`config.mk`:
```
export PLATFORM = ihp-sg13g2
export DESIGN_NAME = mu0_acc_bank
export DESIGN_NICKNAME = d
export VERILOG_FILES = /design/src/rtl/mu0_acc_pkg.sv /design/src/rtl/mu0_acc_alu.sv /design/src/rtl/mu0_acc_bank.sv
export SDC_FILE = /design/constraint.sdc
export NUM_CORES = 1
export LEC_CHECK = 0
export BUFFER_PORTS_ARGS = -buffer_cell sg13g2_buf_2
export CAP_MARGIN = 20
export CORE_UTILIZATION = 65
export DETAILED_ROUTE_END_ITERATION = 8
export GPL_ROUTABILITY_DRIVEN = 0
export GPL_TIMING_DRIVEN = 0
export MAX_ROUTING_LAYER = Metal4
export PLACE_DENSITY = 0.84
export SLEW_MARGIN = 20
export SYNTH_ARGS = -nofsm -noshare
export SYNTH_HDL_FRONTEND = slang
export SYNTH_SLANG_ARGS = --single-unit
```
`constraint.sdc`:
```
create_clock -name clk -period 5.1 [get_ports clk]
set_input_delay 1.02 -clock clk [delete_from_list [all_inputs] [get_ports clk]]
set_output_delay 1.02 -clock clk [all_outputs]
set_load 0.03 [all_outputs]
```
`src/rtl/mu0_acc_pkg.sv`:
```
// Shared opcode, state and helper definitions for the MU0 accumulator bank.
package mu0_acc_pkg;

  localparam logic [2:0] OPC_NOP  = 3'd0;
  localparam logic [2:0] OPC_LOAD = 3'd1;
  localparam logic [2:0] OPC_ADD  = 3'd2;
  localparam logic [2:0] OPC_SUB  = 3'd3;
  localparam logic [2:0] OPC_AND  = 3'd4;
  localparam logic [2:0] OPC_SHL  = 3'd5;
  localparam logic [2:0] OPC_SHR  = 3'd6;
  localparam logic [2:0] OPC_ASR  = 3'd7;

  typedef enum logic [2:0] {
    OP_NOP  = OPC_NOP,
    OP_LOAD = OPC_LOAD,
    OP_ADD  = OPC_ADD,
    OP_SUB  = OPC_SUB,
    OP_AND  = OPC_AND,
    OP_SHL  = OPC_SHL,
    OP_SHR  = OPC_SHR,
    OP_ASR  = OPC_ASR
  } op_t;

  typedef enum logic {
    ST_IDLE  = 1'b0,
    ST_SHIFT = 1'b1
  } state_t;

  // True for the opcodes that run through the multi-cycle shift sequence.
  function automatic logic is_shift(input op_t op);
    return (op == OP_SHL) || (op == OP_SHR) || (op == OP_ASR);
  endfunction

endpackage

```
`src/rtl/mu0_acc_alu.sv`:
```
// Combinational single-cycle ALU for the accumulator bank (LOAD/ADD/SUB/AND).
module mu0_acc_alu
  import mu0_acc_pkg::*;
#(
  parameter int WIDTH = 16
) (
  input  logic [WIDTH-1:0] i_a,
  input  logic [WIDTH-1:0] i_b,
  input  op_t              i_op,
  output logic [WIDTH-1:0] o_result,
  output logic             o_carry,
  output logic             o_ovf,
  output logic             o_carry_we,
  output logic             o_ovf_we
);

  logic [WIDTH:0] w_sum;
  logic [WIDTH:0] w_diff;

  assign w_sum  = {1'b0, i_a} + {1'b0, i_b};
  // Top bit of the extended difference is the borrow.
  assign w_diff = {1'b0, i_a} - {1'b0, i_b};

  // Result and flag selection; NOP and shift opcodes pass the accumulator through untouched.
  always_comb begin
    o_result   = i_a;
    o_carry    = 1'b0;
    o_ovf      = 1'b0;
    o_carry_we = 1'b0;
    o_ovf_we   = 1'b0;
    case (i_op)
      OP_LOAD: o_result = i_b;
      OP_AND:  o_result = i_a & i_b;
      OP_ADD: begin
        o_result   = w_sum[WIDTH-1:0];
        o_carry    = w_sum[WIDTH];
        o_ovf      = (i_a[WIDTH-1] == i_b[WIDTH-1]) && (w_sum[WIDTH-1] != i_a[WIDTH-1]);
        o_carry_we = 1'b1;
        o_ovf_we   = 1'b1;
      end
      OP_SUB: begin
        o_result   = w_diff[WIDTH-1:0];
        o_carry    = ~w_diff[WIDTH];
        o_ovf      = (i_a[WIDTH-1] != i_b[WIDTH-1]) && (w_diff[WIDTH-1] != i_a[WIDTH-1]);
        o_carry_we = 1'b1;
        o_ovf_we   = 1'b1;
      end
      default: ;
    endcase
  end

endmodule

```
`src/rtl/mu0_acc_bank.sv`:
```
// MU0 accumulator bank: NACC accumulators, single-cycle ALU ops, multi-cycle shifts.
// All state changes on the falling edge of clk, like the rest of the MU0 datapath.
//
// Handshake: a command is taken on a falling edge where op_valid && op_ready;
// op_ready is high only in IDLE, commands offered while it is low are dropped
// (not queued), and done is high for exactly the cycle after completion.
module mu0_acc_bank
  import mu0_acc_pkg::*;
#(
  parameter  int WIDTH = 16,
  parameter  int NACC  = 4,
  localparam int AW    = (NACC > 1) ? $clog2(NACC) : 1,
  localparam int SW    = $clog2(WIDTH)
) (
  input  logic             clk,
  input  logic             rst_n,
  input  logic             op_valid,
  output logic             op_ready,
  input  logic [2:0]       op,
  input  logic [AW-1:0]    sel,
  input  logic [WIDTH-1:0] operand,
  input  logic [SW-1:0]    shamt,
  input  logic [AW-1:0]    rd_sel,
  output logic [WIDTH-1:0] rd_data,
  output logic             rd_n,
  output logic             rd_z,
  output logic             carry,
  output logic             ovf,
  output logic             done,
  output state_t           dbg_state
);

  logic [WIDTH-1:0] r_acc [NACC];
  logic             r_carry;
  logic             r_ovf;
  logic             r_done;
  state_t           r_state;
  logic [SW-1:0]    r_cnt;
  logic [AW-1:0]    r_sel;
  op_t              r_op;

  state_t           w_state_nxt;
  logic             w_done_nxt;
  op_t              w_op;
  logic             w_accept;
  logic             w_sel_ok;
  logic             w_rd_ok;
  logic             w_start_shift;
  logic [WIDTH-1:0] w_tgt;
  logic [WIDTH-1:0] w_alu_res;
  logic             w_alu_carry;
  logic             w_alu_ovf;
  logic             w_alu_carry_we;
  logic             w_alu_ovf_we;
  logic [WIDTH-1:0] w_sh_cur;
  logic [WIDTH-1:0] w_sh_next;
  logic             w_sh_carry;

  assign w_op          = op_t'(op);
  assign w_accept      = op_valid && (r_state == ST_IDLE);
  // Out-of-range selects complete as a no-op rather than touching any register.
  assign w_sel_ok      = ({1'b0, sel} < (AW + 1)'(NACC));
  assign w_rd_ok       = ({1'b0, rd_sel} < (AW + 1)'(NACC));
  assign w_start_shift = is_shift(w_op) && (shamt != '0) && w_sel_ok;
  assign w_tgt         = w_sel_ok ? r_acc[sel] : '0;

  mu0_acc_alu #(.WIDTH(WIDTH)) u_alu (
    .i_a        (w_tgt),
    .i_b        (operand),
    .i_op       (w_op),
    .o_result   (w_alu_res),
    .o_carry    (w_alu_carry),
    .o_ovf      (w_alu_ovf),
    .o_carry_we (w_alu_carry_we),
    .o_ovf_we   (w_alu_ovf_we)
  );

  // One-bit shift step on the latched target; carry takes the bit shifted out.
  assign w_sh_cur = r_acc[r_sel];
  always_comb begin
    w_sh_next  = w_sh_cur;
    w_sh_carry = r_carry;
    case (r_op)
      OP_SHL: {w_sh_carry, w_sh_next} = {w_sh_cur, 1'b0};
      OP_SHR: {w_sh_next, w_sh_carry} = {1'b0, w_sh_cur};
      OP_ASR: {w_sh_next, w_sh_carry} = {w_sh_cur[WIDTH-1], w_sh_cur};
      default: ;
    endcase
  end

  // Next-state and done-pulse decode.
  always_comb begin
    w_state_nxt = r_state;
    w_done_nxt  = 1'b0;
    case (r_state)
      ST_IDLE: begin
        if (w_accept) begin
          if (w_start_shift) w_state_nxt = ST_SHIFT;
          else               w_done_nxt  = 1'b1;
        end
      end
      ST_SHIFT: begin
        if (r_cnt <= SW'(1)) begin
          w_state_nxt = ST_IDLE;
          w_done_nxt  = 1'b1;
        end
      end
      default: w_state_nxt = ST_IDLE;
    endcase
  end

  // FSM state and done register.
  always_ff @(negedge clk or negedge rst_n) begin
    if (!rst_n) begin
      r_state <= ST_IDLE;
      r_done  <= 1'b0;
    end else begin
      r_state <= w_state_nxt;
      r_done  <= w_done_nxt;
    end
  end

  // Accumulator array, flags and shift bookkeeping.
  always_ff @(negedge clk or negedge rst_n) begin
    if (!rst_n) begin
      for (int i = 0; i < NACC; i++) r_acc[i] <= '0;
      r_carry <= 1'b0;
      r_ovf   <= 1'b0;
      r_cnt   <= '0;
      r_sel   <= '0;
      r_op    <= OP_NOP;
    end else if (w_accept && w_sel_ok) begin
      if (w_start_shift) begin
        r_cnt <= shamt;
        r_sel <= sel;
        r_op  <= w_op;
      end else begin
        r_acc[sel] <= w_alu_res;
        if (w_alu_carry_we) r_carry <= w_alu_carry;
        if (w_alu_ovf_we)   r_ovf   <= w_alu_ovf;
      end
    end else if (r_state == ST_SHIFT) begin
      r_acc[r_sel] <= w_sh_next;
      r_carry      <= w_sh_carry;
      r_cnt        <= r_cnt - SW'(1);
    end
  end

  assign op_ready  = (r_state == ST_IDLE);
  assign rd_data   = w_rd_ok ? r_acc[rd_sel] : '0;
  assign rd_n      = rd_data[WIDTH-1];
  assign rd_z      = (rd_data == '0);
  assign carry     = r_carry;
  assign ovf       = r_ovf;
  assign done      = r_done;
  assign dbg_state = r_state;

endmodule

```
`ihp-sg13g2_excerpts/config.mk`:
```
# Excerpt of ihp-sg13g2/config.mk
# The design's config.mk overrides what is set with ?=.
export DONT_USE_CELLS += \
sg13g2_lgcp_1 \
sg13g2_sighold \
sg13g2_slgcp_1 \
sg13g2_dfrbp_2
export IO_PLACER_V ?= Metal2
export IO_PLACER_H ?= Metal3
export MIN_ROUTING_LAYER    ?= Metal2
export MAX_ROUTING_LAYER    ?= Metal5
```
`ihp-sg13g2_excerpts/tech.lef`:
```
# Excerpt of ihp-sg13g2/lef/sg13g2_tech.lef
LAYER Metal2
  TYPE ROUTING ;
  DIRECTION VERTICAL ;
  PITCH 0.48 ;
  WIDTH 0.20 ;
END Metal2
LAYER Metal3
  TYPE ROUTING ;
  DIRECTION HORIZONTAL ;
  PITCH 0.42 ;
  WIDTH 0.20 ;
END Metal3
LAYER Metal4
  TYPE ROUTING ;
  DIRECTION VERTICAL ;
  PITCH 0.48 ;
  WIDTH 0.20 ;
END Metal4
LAYER Metal5
  TYPE ROUTING ;
  DIRECTION HORIZONTAL ;
  PITCH 0.42 ;
  WIDTH 0.20 ;
END Metal5
# Excerpt of ihp-sg13g2/lef/sg13g2_stdcell.lef
SITE CoreSite
  CLASS CORE ;
  SIZE 0.48 BY 3.78 ;
END CoreSite
```
`ihp-sg13g2_excerpts/setRC.tcl`:
```
# Excerpt of ihp-sg13g2/setRC.tcl
# kohm/um and pF/um, for estimates until the routed wires are extracted.
set_layer_rc -layer Metal2 -resistance 2.53519E-03 -capacitance 1.69121E-04
set_layer_rc -layer Metal3 -resistance 1.54329E-03 -capacitance 1.82832E-04
set_layer_rc -layer Metal4 -resistance 6.31424E-04 -capacitance 1.66454E-04
set_layer_rc -layer Metal5 -resistance 6.84051E-04 -capacitance 8.57431E-05
set_wire_rc -signal -resistance 2.07259E-03 -capacitance 1.73072E-04
set_wire_rc -clock -resistance 2.48603E-03 -capacitance 1.44812E-04
```
`ihp-sg13g2_excerpts/cells.lib`:
```
/* An excerpt, not the whole library; the values are those that the flow read. Cells: for some kinds
   of gate, the type with the most total area after synthesis of run 1. Everything else is left out.
   */
/* ihp-sg13g2/lib/sg13g2_stdcell_typ_1p20V_25C.lib */
library (sg13g2_stdcell_typ_1p20V_25C) {
  delay_model : table_lookup;
  capacitive_load_unit (1,pf);
  leakage_power_unit : "1pW";
  time_unit : "1ns";
  voltage_unit : "1V";
  nom_temperature : 25;
  nom_voltage : 1.2;
  operating_conditions (sg13g2_stdcell_typ_1p20V_25C) {
    process : 1;
    temperature : 25;
    voltage : 1.2;
  }
  cell (sg13g2_dfrbpq_1) {
    area : 48.9888;
    cell_leakage_power : 510.516;
    pin (Q) {
      direction : "output";
      function : "IQ";
    }
    pin (CLK) {
      direction : "input";
      capacitance : 0.00276968;
    }
    pin (D) {
      direction : "input";
      capacitance : 0.00141962;
    }
    pin (RESET_B) {
      direction : "input";
      capacitance : 0.00508666;
    }
    ff (IQ,IQN) {
      clear : "RESET_B'";
      clocked_on : "CLK";
      next_state : "D";
    }
  }
  cell (sg13g2_mux4_1) {
    area : 38.1024;
    cell_leakage_power : 464.975;
    pin (X) {
      direction : "output";
      function : "(A0*(!S0*!S1))+(A1*(S0*!S1))+(A2*(!S0*S1))+(A3*(S0*S1))";
    }
    pin (A0) {
      direction : "input";
      capacitance : 0.0027824;
    }
    pin (A1) {
      direction : "input";
      capacitance : 0.00275974;
    }
    pin (A2) {
      direction : "input";
      capacitance : 0.00278105;
    }
    pin (A3) {
      direction : "input";
      capacitance : 0.00284281;
    }
    pin (S0) {
      direction : "input";
      capacitance : 0.00824878;
    }
    pin (S1) {
      direction : "input";
      capacitance : 0.00501805;
    }
  }
  cell (sg13g2_nand2_1) {
    area : 7.2576;
    cell_leakage_power : 81.2456;
    pin (Y) {
      direction : "output";
      function : "!(A*B)";
    }
    pin (A) {
      direction : "input";
      capacitance : 0.00288593;
    }
    pin (B) {
      direction : "input";
      capacitance : 0.00297812;
    }
  }
  cell (sg13g2_o21ai_1) {
    area : 9.072;
    cell_leakage_power : 126.64;
    pin (Y) {
      direction : "output";
      function : "!((A1+A2)*B1)";
    }
    pin (A1) {
      direction : "input";
      capacitance : 0.00337155;
    }
    pin (A2) {
      direction : "input";
      capacitance : 0.0033406;
    }
    pin (B1) {
      direction : "input";
      capacitance : 0.00320963;
    }
  }
}
```
==> Yosys cells after proc, flatten, opt, wreduce, memory -nomap -nowiden <==
Cells that the tools add are included.
{ "word_totals": {"reg_bits": 77, "latch_bits": 0, "mem_bits_rw": 0, "romBits": 0, "inputBits": 30, "out_inout_bits": 23, "elab_cells": 102, "mem_count": 0} }
{ "op_classes": {"n_addsub": 3, "multipliers": 0, "div_mod_pow": 0, "n_lt_le_gt_ge": 6, "n_eq_ne": 17, "n_shift": 0, "mux": 39, "bitwise": 7, "reduce_logical": 19} }
{ "op_table": {"columns": ["cell", "count"], "rows": [
  ["64-bit two-way mux", 3],
  ["64-bit bitwise mux", 2],
  ["16-bit two-way mux", 8],
  ["16-bit binary-select mux with 2-bit select", 3],
  ["16-bit demux with 2-bit select", 2],
  ["16-bit one-hot mux with 4 select lines", 1],
  ["16-bit one-hot mux with 3 select lines", 1],
  ["3-bit == test, second input constant", 7],
  ["16-bit by 16-bit adder with 17-bit output", 1],
  ["16-bit by 16-bit subtractor with 17-bit output", 1],
  ["16-bit bitwise AND", 1],
  ["16-bit zero test", 1],
  ["4-bit two-way mux", 3],
  ["1-bit two-way mux", 11],
  ["1-bit one-hot mux with 2 select lines", 5],
  ["3-bit greater-or-equal comparator, second input constant", 3],
  ["2-bit NOT with 3-bit output", 3],
  ["3-bit by 2-bit == test with 1-bit output, second input constant", 2],
  ["1-bit logical AND", 6],
  ["3-bit by 1-bit less-than comparator with 1-bit output, second input constant", 2],
  ["2-bit AND reduction", 3],
  ["4-bit by 1-bit <= comparator with 1-bit output, second input constant", 1],
  ["2-bit by 1-bit inequality test with 1-bit output, second input constant", 2],
  ["4-bit AND reduction", 1],
  ["12 further kinds", 18]
]} }

==> Longest topological paths before layout <==
Gate-level depths: netlist of run 1.
{ "logic_depth": {"depth_word": 10, "mapped_depth": 15, "depth_no_buf": 12} }

==> Cells and area by module <==
From an unflattened synthesis of run 1, not the netlist that was laid out.
{ "hier_totals": {"hier_cells": 1065, "area_unflattened_um2": 15565.1} }
{ "modules_own_cells": {"columns": ["module", "n_inst", "cells_each", "area_per_inst_um2"], "rows": [
  ["mu0_acc_bank", 1, 616, 11356.1],
  ["mu0_acc_alu", 1, 449, 4209.0]
]} }

==> Use of the excerpt's cells after synthesis of run 1 <==
{ "synth_cell_usage": {"columns": ["cell_type", "count", "total_area_um2"], "rows": [
  ["dfrbpq_1", 77, 3772.1],
  ["mux4_1", 48, 1828.9],
  ["o21ai_1", 165, 1496.9],
  ["nand2_1", 96, 696.7],
  ["types not in the excerpt (31)", 603, 5861.9],
  ["all cells", 989, 13656.5]
]} }

==> results_dict.tcl, run 1 <==
set metrics [dict create \
    num_vias 9917 \
    syn-num-nets 1019 \
    final_layout_size_suffix_gt1_share_pct 13.5 \
    rsz0062_at_grt "true" \
    synth_top_cell_by_area "dfrbpq_1" \
    dieHeight_um 180 \
    slew_viol_final 0 \
    core_area_um2 20200 \
    area_delta_synth_final_pct 24.9 \
    synthCells 989 \
    wl_metal3_mm 17.7 \
    seq_area_frac_synth_pct 27.6 \
    place_hpwl_mm 28.5 \
    synth_cell_types 35 \
    critPathCaptureType "flip-flop" \
    wl_metal4_mm 7.11 \
    synth_area_per_cell_um2 13.8 \
    violations "fanout limit, setup timing" \
    ys_seq_elements 77 \
    yosys-top-cells-area "dfrbpq_1 (28%), mux4_1 (13%), o21ai_1 (11%)" \
    ir_drop_uv 8290 \
    grt_pass1_wl_mm 62.4 \
    die-area_um2 32400 \
    yosys_warnings 1 \
    fin_tns_setup_ns -25.32 \
    start_kind "input port" \
    clock_path_buffers 2 \
    drt_iter0_drc 1397 \
    finalSetupViolCount 62 \
    numCtsBuffers 17 \
    fin_skew_ns 0.0203 \
    timing_worst_setup_path_type "in2reg" \
    report.final.hold_viol_count 0 \
    ant_nets 0 \
    antenna_found_initial 0 \
    routed_wl_mm 42.8 \
    path_max_fanout 6 \
    die_w_um 180 \
    fin_ws_ns -0.564 \
    grt_max_degree 17 \
    initial_core_util_pct 67.6 \
    fin_nets 1328 \
    portBuffers 31 \
    h-tree-depth 4 \
    p_leak_nw 336 \
    diodes 0 \
    tightest_slew_ns 0.537 \
    clk_latency_ns 0.33 \
    critical_path.startpoint "sel[0]" \
    avgRoutedWirePerCell_um 32.9 \
    min-delay-start "r_cnt[3]" \
    synth_ff_type "dfrbpq_1" \
    cts_sinks 77 \
    netlist_area_um2 13700 \
    most-common-layout-cells "buf_1 (204), o21ai_1 (165), inv_1 (121), nand2_1 (94), buf_2 (78)" \
    powerDensity_nw_per_um2 264 \
    relSlewSlack_pct 78.6 \
    pre_cts_ws_ns -1.43 \
    r2r_start "r_sel[0]" \
    tap_cells 0 \
    synth_top_area_share_pct 27.6 \
    hold_class "reg2reg" \
    outcome "complete, but fails checks" \
    maxCapViolations 0 \
    grt_pass1_vias 8839 \
    arrival_ns 3.31 \
    first_pass_iters 5 \
    rows 37 \
    path_clk_slew_ns 0.04 \
    viasPerCell 7.63 \
    cts_tree "built" \
    cp_data_required_time_ns 2.75 \
    wl_metal2_mm 17.9 \
    fillers 718 \
    route.detailed.drc 0 \
    track_usage_pct 23.8 \
    overflow 0 \
    pin_count 53 \
    drv_fanout 1 \
    layout_commonest_cell "buf_1" \
    ctsRootBufferMaster "buf_8" \
]
per-stage QoR:
| stage | hold WS [ns] | area (µm²) | cells | power, mW | util (%) |
|---|---|---|---|---|---|
| 2_1_floorplan | 0.274 | 13700 | 989 | 2.76 | - |
| 3_5_place_dp | 0.301 | 14500 | 1094 | 3.30 | 71.9 |
| 3_3_place_gp | 0.296 | 14000 | 1020 | 3.20 | 69.2 |
| 6_report | 0.310 | 17100 | 1299 | 4.51 | 84.4 |
| 4_1_cts | 0.309 | 16600 | 1259 | 4.26 | 82.1 |
| 5_1_grt | 0.328 | 17100 | 1299 | 4.71 | 84.4 |
final cells by class:
type / count / area, µm² / area share [%]
plain buffers: 105 / 940 / 5.51
clock buffers: 17 / 749 / 4.39
clock inverters: 80 / 435 / 2.55
inverters: 45 / 256 / 1.50
multi-input cells: 760 / 8910 / 52.2
flip-flops and latches: 77 / 3770 / 22.1
repair buffers: 215 / 1990 / 11.7
report_power, final:
group | total, mW | internal (mW) | switching (mW)
sequential | 1.31 | 1.16 | 0.151
combinational | 2.35 | 1.01 | 1.34
clock | 0.841 | 0.520 | 0.321
logic make-up (layout without fill, tap and decap cells):
| logic type | Yosys count | in the layout | share of synthesized area [%] |
|---|---|---|---|
| multiplexers | 60 | 60 | 15.0 |
| XOR/XNOR | 18 | 18 | 1.91 |
| buffers and inverters | 152 | 462 | 8.42 |
| flip-flops | 77 | 77 | 27.6 |
| AO/OA/AOI/OAI | 354 | 354 | 26.4 |
| AND/OR/NAND/NOR | 328 | 328 | 20.7 |
flip-flops by register name, summed over array words and instances (netlist names):
name,cells
carry,1
dbg_state,1
done,1
ovf,1
r_acc,64
r_cnt,4
r_op,3
r_sel,2
layer usage:
metal   share of wire (%)  GRT usage [%]  vias to the layer above
Metal2                 42           41.6                     4531
Metal5                  0              -                        -
Metal4                 17           3.58                        0
Metal3                 41           25.6                     1056
Metal1                  -              -                     4330
cell usage after synthesis (2+ instances only):
cell and number:
nor2_1 74, mux4_1 48, a221oi_1 28, nor4_2 3, nor2b_1 5, xor2_1 2, and4_1 3, nor2_2 2
nor4_1 11, and3_1 6, buf_4 4, buf_1 95, and2_1 20, mux2_1 12, dfrbpq_1 77, buf_2 4
nand3_1 20, or2_1 12, o21ai_1 165, nand4_1 7, nand3b_1 5, nand2_1 96, or3_1 4, buf_16 2
a22oi_1 60, nor3_1 31, nand2b_1 27, inv_1 45, a21oi_1 64, a21o_1 37, xnor2_1 16
repair_timing:
action	4_1_cts	5_1_grt
hold endpoints to repair	0	0
setup buffers	70	66
hold buffers	0	0
endpoints found under the setup margin	66	66
resized for setup	63	53
pin swaps	40	52
final timing paths:
check	endpoint	slack, ns	cells after the start
hold / removal	r_cnt[3]	0.31	2
setup reg to reg	r_acc[34]	2.60	10
min in group asynchronous	r_op[1]	3.61	2
setup / recovery	r_acc[26]	-0.56	19
max in group asynchronous	r_acc[53]	0.86	4
hold reg to reg	r_cnt[3]	0.31	2
worst max-delay path: stages:
cell and delay [ns]:
buf_16 0.06, buf_16 0.07, buf_16 0.07, mux4_1 0.28, buf_8 0.12, xnor2_1 0.10
buf_1 0.10, nand3_1 0.12, o21ai_1 0.16, buf_2 0.16, buf_1 0.09, or2_1 0.07
a221oi_1 0.05, buf_1 0.10, o21ai_1 0.17, a21o_1 0.16, nand4_1 0.15, a21oi_2 0.15
o21ai_1 0.10
Note: power is estimated with default switching activity, not from simulation.
==> inputs of run 2 (changes only) <==
- CORE_UTILIZATION: 65 -> 31
- CTS_BUF_LIST: not set -> sg13g2_buf_4 sg13g2_buf_8
- PLACE_DENSITY: 0.84 -> 0.45
==> results_dict.tcl, run 2 (synthesis gave the netlist of run 1 again) <==
set metrics [dict create \
    outcome "complete, but fails checks" \
    violations "fanout limit, setup timing" \
    r2r_cells 10 \
    layout_commonest_cell "buf_1" \
    total_power_mw 4.19 \
    timing_worst_setup_path_type "in2reg" \
    whs_path_depth 2 \
    ir_drop_uv 3950 \
    reg_top3 "r_acc (64), r_cnt (4), r_op (3)" \
    drt_iter0_drc 679 \
    path_clk_slew_ns 0.02 \
    ant_nets 0 \
    finalSetupViolCount 50 \
    relSlewSlack_pct 77.7 \
    tightest_slew_ns 0.559 \
    cp_data_required_time_ns 2.68 \
    antenna_found_initial 0 \
    cts_tree "built" \
    final_layout_size_suffix_gt1_share_pct 14.2 \
    tap_cells 0 \
    die-area_um2 60000 \
    portBuffers 31 \
    p_int_mw 2.47 \
    slew_viol_final 0 \
    pre_cts_ws_ns -1.67 \
    r2r_start "r_sel[0]" \
    grt_pass1_wl_mm 66.8 \
    route.detailed.drc 0 \
    p_seq_share_pct 31.1 \
    die_w_um 245 \
    path_max_fanout 5 \
    diodes 0 \
    avgRoutedWirePerCell_um 35.3 \
    core_area_um2 43500 \
    maxCapViolations 0 \
    hold_class "reg2reg" \
    wl_metal2_mm 22.1 \
    rows 55 \
    cts_sinks 77 \
    dieHeight_um 245 \
    netSwitchingFraction_pct 40.9 \
    grt_pass1_vias 8732 \
    wl_metal3_mm 20.6 \
    clk_latency_ns 0.27 \
    routed_wl_mm 45.6 \
    critPathCaptureType "flip-flop" \
    wl_metal4_mm 2.84 \
    first_pass_iters 4 \
    fin_ws_ns -0.532 \
    top_register "r_acc" \
    num_vias 8893 \
    report.final.hold_viol_count 0 \
    finish.instance_area_um2 16800 \
    combinationalPowerShare_pct 55.8 \
    pin_count 53 \
    viasPerCell 6.89 \
    fin_nets 1319 \
    numCtsBuffers 17 \
    r2r_end "r_acc[1]" \
    ctsRootBufferMaster "buf_8" \
    place_hpwl_mm 34.2 \
    grt_max_degree 17 \
    most-common-layout-cells "buf_1 (197), o21ai_1 (165), inv_1 (121), nand2_1 (93), dfrbpq_1 (77)" \
    fin_skew_ns 0.0148 \
    ff2ff_setup_slack_ns 2.60 \
    arrival_ns 3.22 \
    power_frac_clock_pct 13.1 \
    clock_path_buffers 2 \
    track_usage_pct 13.7 \
    rsz0062_at_grt "true" \
    hold-worst-slack_ns 0.303 \
    fin_tns_setup_ns -24.14 \
    start_kind "input port" \
    overflow 0 \
    hold_path_end "r_cnt[3]" \
    h-tree-depth 4 \
    place_area_um2 14500 \
    min-delay-start "r_cnt[3]" \
    powerDensity_nw_per_um2 249 \
    initial_core_util_pct 31.4 \
    largest_register_ffs 64 \
    area_delta_synth_final_pct 23.2 \
    p_switching_mw 1.71 \
    p_leak_nw 1730 \
    drv_fanout 1 \
]
run 2: changes by cell type in the layout (fill, tap and decap cells not counted), moves of 2 or more:
cell / change
buf_8: +21
buf_16: -14
buf_1: -7
buf_2: -7
buf_4: -2
nand2b_1: -2
nand2b_2: +2
nor3_1: -2
nor3_2: +2
nor4_1: -2
nor4_2: +2
run 2: worst max path at each step:
stage | slack (ns) | from | end | depth (start not counted)
6_report | -0.53 | sel[0] | r_acc[57] | 20
5_1_grt | -0.69 | sel[0] | r_acc[63] | 20
4_1_cts | -0.59 | sel[0] | r_acc[15] | 19
3_5_place_dp | -1.67 | sel[1] | r_acc[14] | 17
3_3_place_gp | -0.98 | sel[0] | r_acc[63] | 15
2_1_floorplan | -0.33 | sel[0] | ovf | 15
run 2: cell type report:
type,instances,area [µm²]
clock inverters,80,435
multi-input cells,760,8970
plain buffers,100,916
clock buffers,17,401
fillers,2916,26700
inverters,45,256
repair buffers,211,2080
flip-flops and latches,77,3770
run 2: repair_timing:
action / CTS / global route
setup buffers: 90 / 25
endpoints found under the setup margin: 67 / 67
pin swaps: 45 / 45
resized for setup: 90 / 47
endpoints found under the hold margin: 0 / 0
hold buffers: 0 / 0
run 2: worst max-delay path, stage by stage:
cell	delay, ns
buf_16	0.06
buf_16	0.07
buf_16	0.07
buf_16	0.07
buf_8	0.07
mux4_1	0.24
buf_2	0.11
buf_1	0.07
a21oi_2	0.03
o21ai_1	0.05
o21ai_1	0.13
o21ai_1	0.19
a21o_1	0.19
a21oi_2	0.07
or2_1	0.11
o21ai_1	0.15
mux2_1	0.20
o21ai_1	0.09
buf_2	0.14
o21ai_1	0.08
run 2: metrics by stage:
step / instances / util, %
6_report: 1290 / 38.7
3_5_place_dp: 1095 / 33.4
3_3_place_gp: 1020 / 32.1
2_1_floorplan: 989 / -
5_1_grt: 1290 / 38.7
4_1_cts: 1276 / 38.1
run 2: routing by layer:
metal / up-vias / global-route usage, % / share of wire, %
Metal1: 4311 / - / -
Metal2: 4214 / 24.4 / 49
Metal3: 368 / 15.8 / 45
Metal4: 0 / 0.216 / 6.2
Metal5: - / - / 0
run 2: power groups by stage:
| stage | Combinational, mW | Sequential (mW) | Clock, mW |
|---|---|---|---|
| after floorplan | 1.42 | 1.27 | 0.0652 |
| after global routing | 2.53 | 1.32 | 0.602 |
| after detailed placement | 2.02 | 1.30 | 0.0652 |
| after global placement | 1.97 | 1.31 | 0.0652 |
| after CTS | 2.25 | 1.30 | 0.546 |
| final | 2.34 | 1.30 | 0.550 |
==> inputs of run 3 (changes only) <==
- CELL_PAD_IN_SITES_DETAIL_PLACEMENT: not set -> 0
- CELL_PAD_IN_SITES_GLOBAL_PLACEMENT: not set -> 2
- PLACE_DENSITY: 0.45 -> 0.65
==> results_dict.tcl, run 3 (synthesis gave the netlist of run 1 again) <==
set metrics [dict create \
    drv_fanout 1 \
    routed_wl_mm 47.1 \
    fillers 2908 \
    most-common-layout-cells "buf_1 (188), o21ai_1 (165), inv_1 (121), nand2_1 (93), buf_2 (78)" \
    crit_family "buffers and inverters" \
    path_common_cell "o21ai_1" \
    hold_class "reg2reg" \
    slowest_delay_ns 0.23 \
    p_seq_share_pct 30.8 \
    timing_worst_setup_path_type "in2reg" \
    cp_data_required_time_ns 2.69 \
    fin_skew_ns 0.0123 \
    r2r_end "r_acc[50]" \
    path_clk_slew_ns 0.03 \
    multi_input_area_um2 8970 \
    p_int_mw 2.49 \
    violations "fanout limit, setup timing" \
    power_frac_clock_pct 13.2 \
    first_pass_iters 5 \
    critPathSlowestCell "mux4_1" \
    tap_cells 0 \
    antenna_found_initial 0 \
    h-tree-depth 4 \
    rsz0062_at_grt "true" \
    dieHeight_um 245 \
    critPathCaptureType "flip-flop" \
    cts_sinks 77 \
    fin_util_pct 39.0 \
    netSwitchingFraction_pct 41.3 \
    top_register "r_acc" \
    pin_count 53 \
    rows 55 \
    r2r_cells 10 \
    powerDensity_nw_per_um2 250 \
    finalSetupViolCount 58 \
    overflow 0 \
    maxCapViolations 0 \
    outcome "complete, but fails checks" \
    portBuffers 31 \
    core_area_um2 43500 \
    die-area_um2 60000 \
    fin_nets 1323 \
    ctsRootBufferMaster "buf_8" \
    arrival_ns 3.22 \
    die_w_um 245 \
    num_vias 8913 \
    p_switching_mw 1.75 \
    cp.depth 21 \
    tightest_slew_ns 0.579 \
    grt_pass1_wl_mm 68.4 \
    cp_cell_sequence "buf_16, buf_16, buf_16, mux4_1, buf_8, buf_16, buf_1, buf_8, a22oi_1, a21o_1, o21ai_1, buf_4, buf_1, or2_1, a221oi_1, o21ai_1, o21ai_1, mux2_1, o21ai_1, buf_4, o21ai_1" \
    path_max_fanout 6 \
    initial_core_util_pct 31.4 \
    total_power_mw 4.24 \
    slew_viol_final 0 \
    combinationalPowerShare_pct 56.0 \
    diodes 0 \
    seqCellArea_um2 3770 \
    clk_latency_ns 0.27 \
    grt_pass1_vias 8856 \
    fin_tns_setup_ns -23.08 \
    cts_tree "built" \
    ant_nets 0 \
    track_usage_pct 14.1 \
    start_kind "input port" \
    worstSetupEndpoint "r_acc[57]" \
    route.detailed.drc 0 \
    critical_path.n_buffers_inverters 10 \
    grt_max_degree 17 \
    largest_register_ffs 64 \
    ir_drop_uv 8940 \
    final_layout_size_suffix_gt1_share_pct 15.1 \
    report.final.hold_viol_count 0 \
    avgRoutedWirePerCell_um 36.4 \
    reg_top3 "r_acc (64), r_cnt (4), r_op (3)" \
    p_leak_nw 1720 \
    relSlewSlack_pct 76.9 \
    viasPerCell 6.89 \
    place_hpwl_mm 35.3 \
    numCtsBuffers 17 \
    fin_ws_ns -0.529 \
    area_delta_synth_final_pct 24.2 \
    ff2ff_setup_slack_ns 2.52 \
    clock_path_buffers 2 \
    drt_iter0_drc 614 \
    layout_commonest_cell "buf_1" \
    critical_path.startpoint "sel[0]" \
    r2r_start "r_sel[0]" \
]
run 3: worst min-delay path, stage by stage, from the launching register on:
cell,delay [ns]
dfrbpq_1,0.18
nand2_1,0.04
o21ai_1,0.04
run 3: metal layers:
metal,GRT usage [%],up-vias,routed length [µm]
Metal3,16.4,343,21400
Metal5,-,-,0
Metal1,-,4327,-
Metal4,0.230,0,2760
Metal2,24.9,4243,22900
run 3: how the worst min path moves through the flow:
stage                     startpoint  endpoint  slack, ns  cells after the start
after floorplan             r_cnt[3]  r_cnt[3]       0.27                      2
after global placement      r_cnt[3]  r_cnt[3]       0.29                      2
after detailed placement    r_cnt[3]  r_cnt[3]       0.29                      2
after CTS                   r_cnt[3]  r_cnt[3]       0.30                      2
after global routing        r_cnt[3]  r_cnt[3]       0.32                      2
final                       r_cnt[3]  r_cnt[3]       0.30                      2
run 3: cell type report:
class	count	share of cell area, %
clock buffer	17	2.36
multi-input combinational	760	52.9
clock inverter	80	2.57
timing repair buffer	212	12.7
inverter	45	1.51
buffer	103	5.71
sequential	77	22.2
run 3: power by group through the flow:
stage / Sequential, mW / Clock, mW / Combinational, mW
3_5_place_dp: 1.30 / 0.0652 / 2.04
4_1_cts: 1.30 / 0.550 / 2.30
3_3_place_gp: 1.31 / 0.0652 / 1.98
2_1_floorplan: 1.27 / 0.0652 / 1.42
5_1_grt: 1.32 / 0.617 / 2.56
6_report: 1.30 / 0.558 / 2.37
run 3: stage by stage:
step / area [µm²] / setup slack (ns) / hold WS [ns] / cells
after CTS: 16700 / -0.579 / 0.302 / 1278
after global placement: 14000 / -1.02 / 0.292 / 1020
after floorplan: 13700 / -0.332 / 0.274 / 989
after global routing: 17000 / -0.669 / 0.325 / 1294
after detailed placement: 14500 / -1.62 / 0.295 / 1095
final: 17000 / -0.529 / 0.298 / 1294
run 3: what timing repair did:
item | CTS | global route
hold buffers | 0 | 0
gates resized for setup | 96 | 49
pin swaps | 50 | 54
setup buffers | 91 | 25
cloned | 0 | 0
endpoints found under the setup margin | 66 | 67
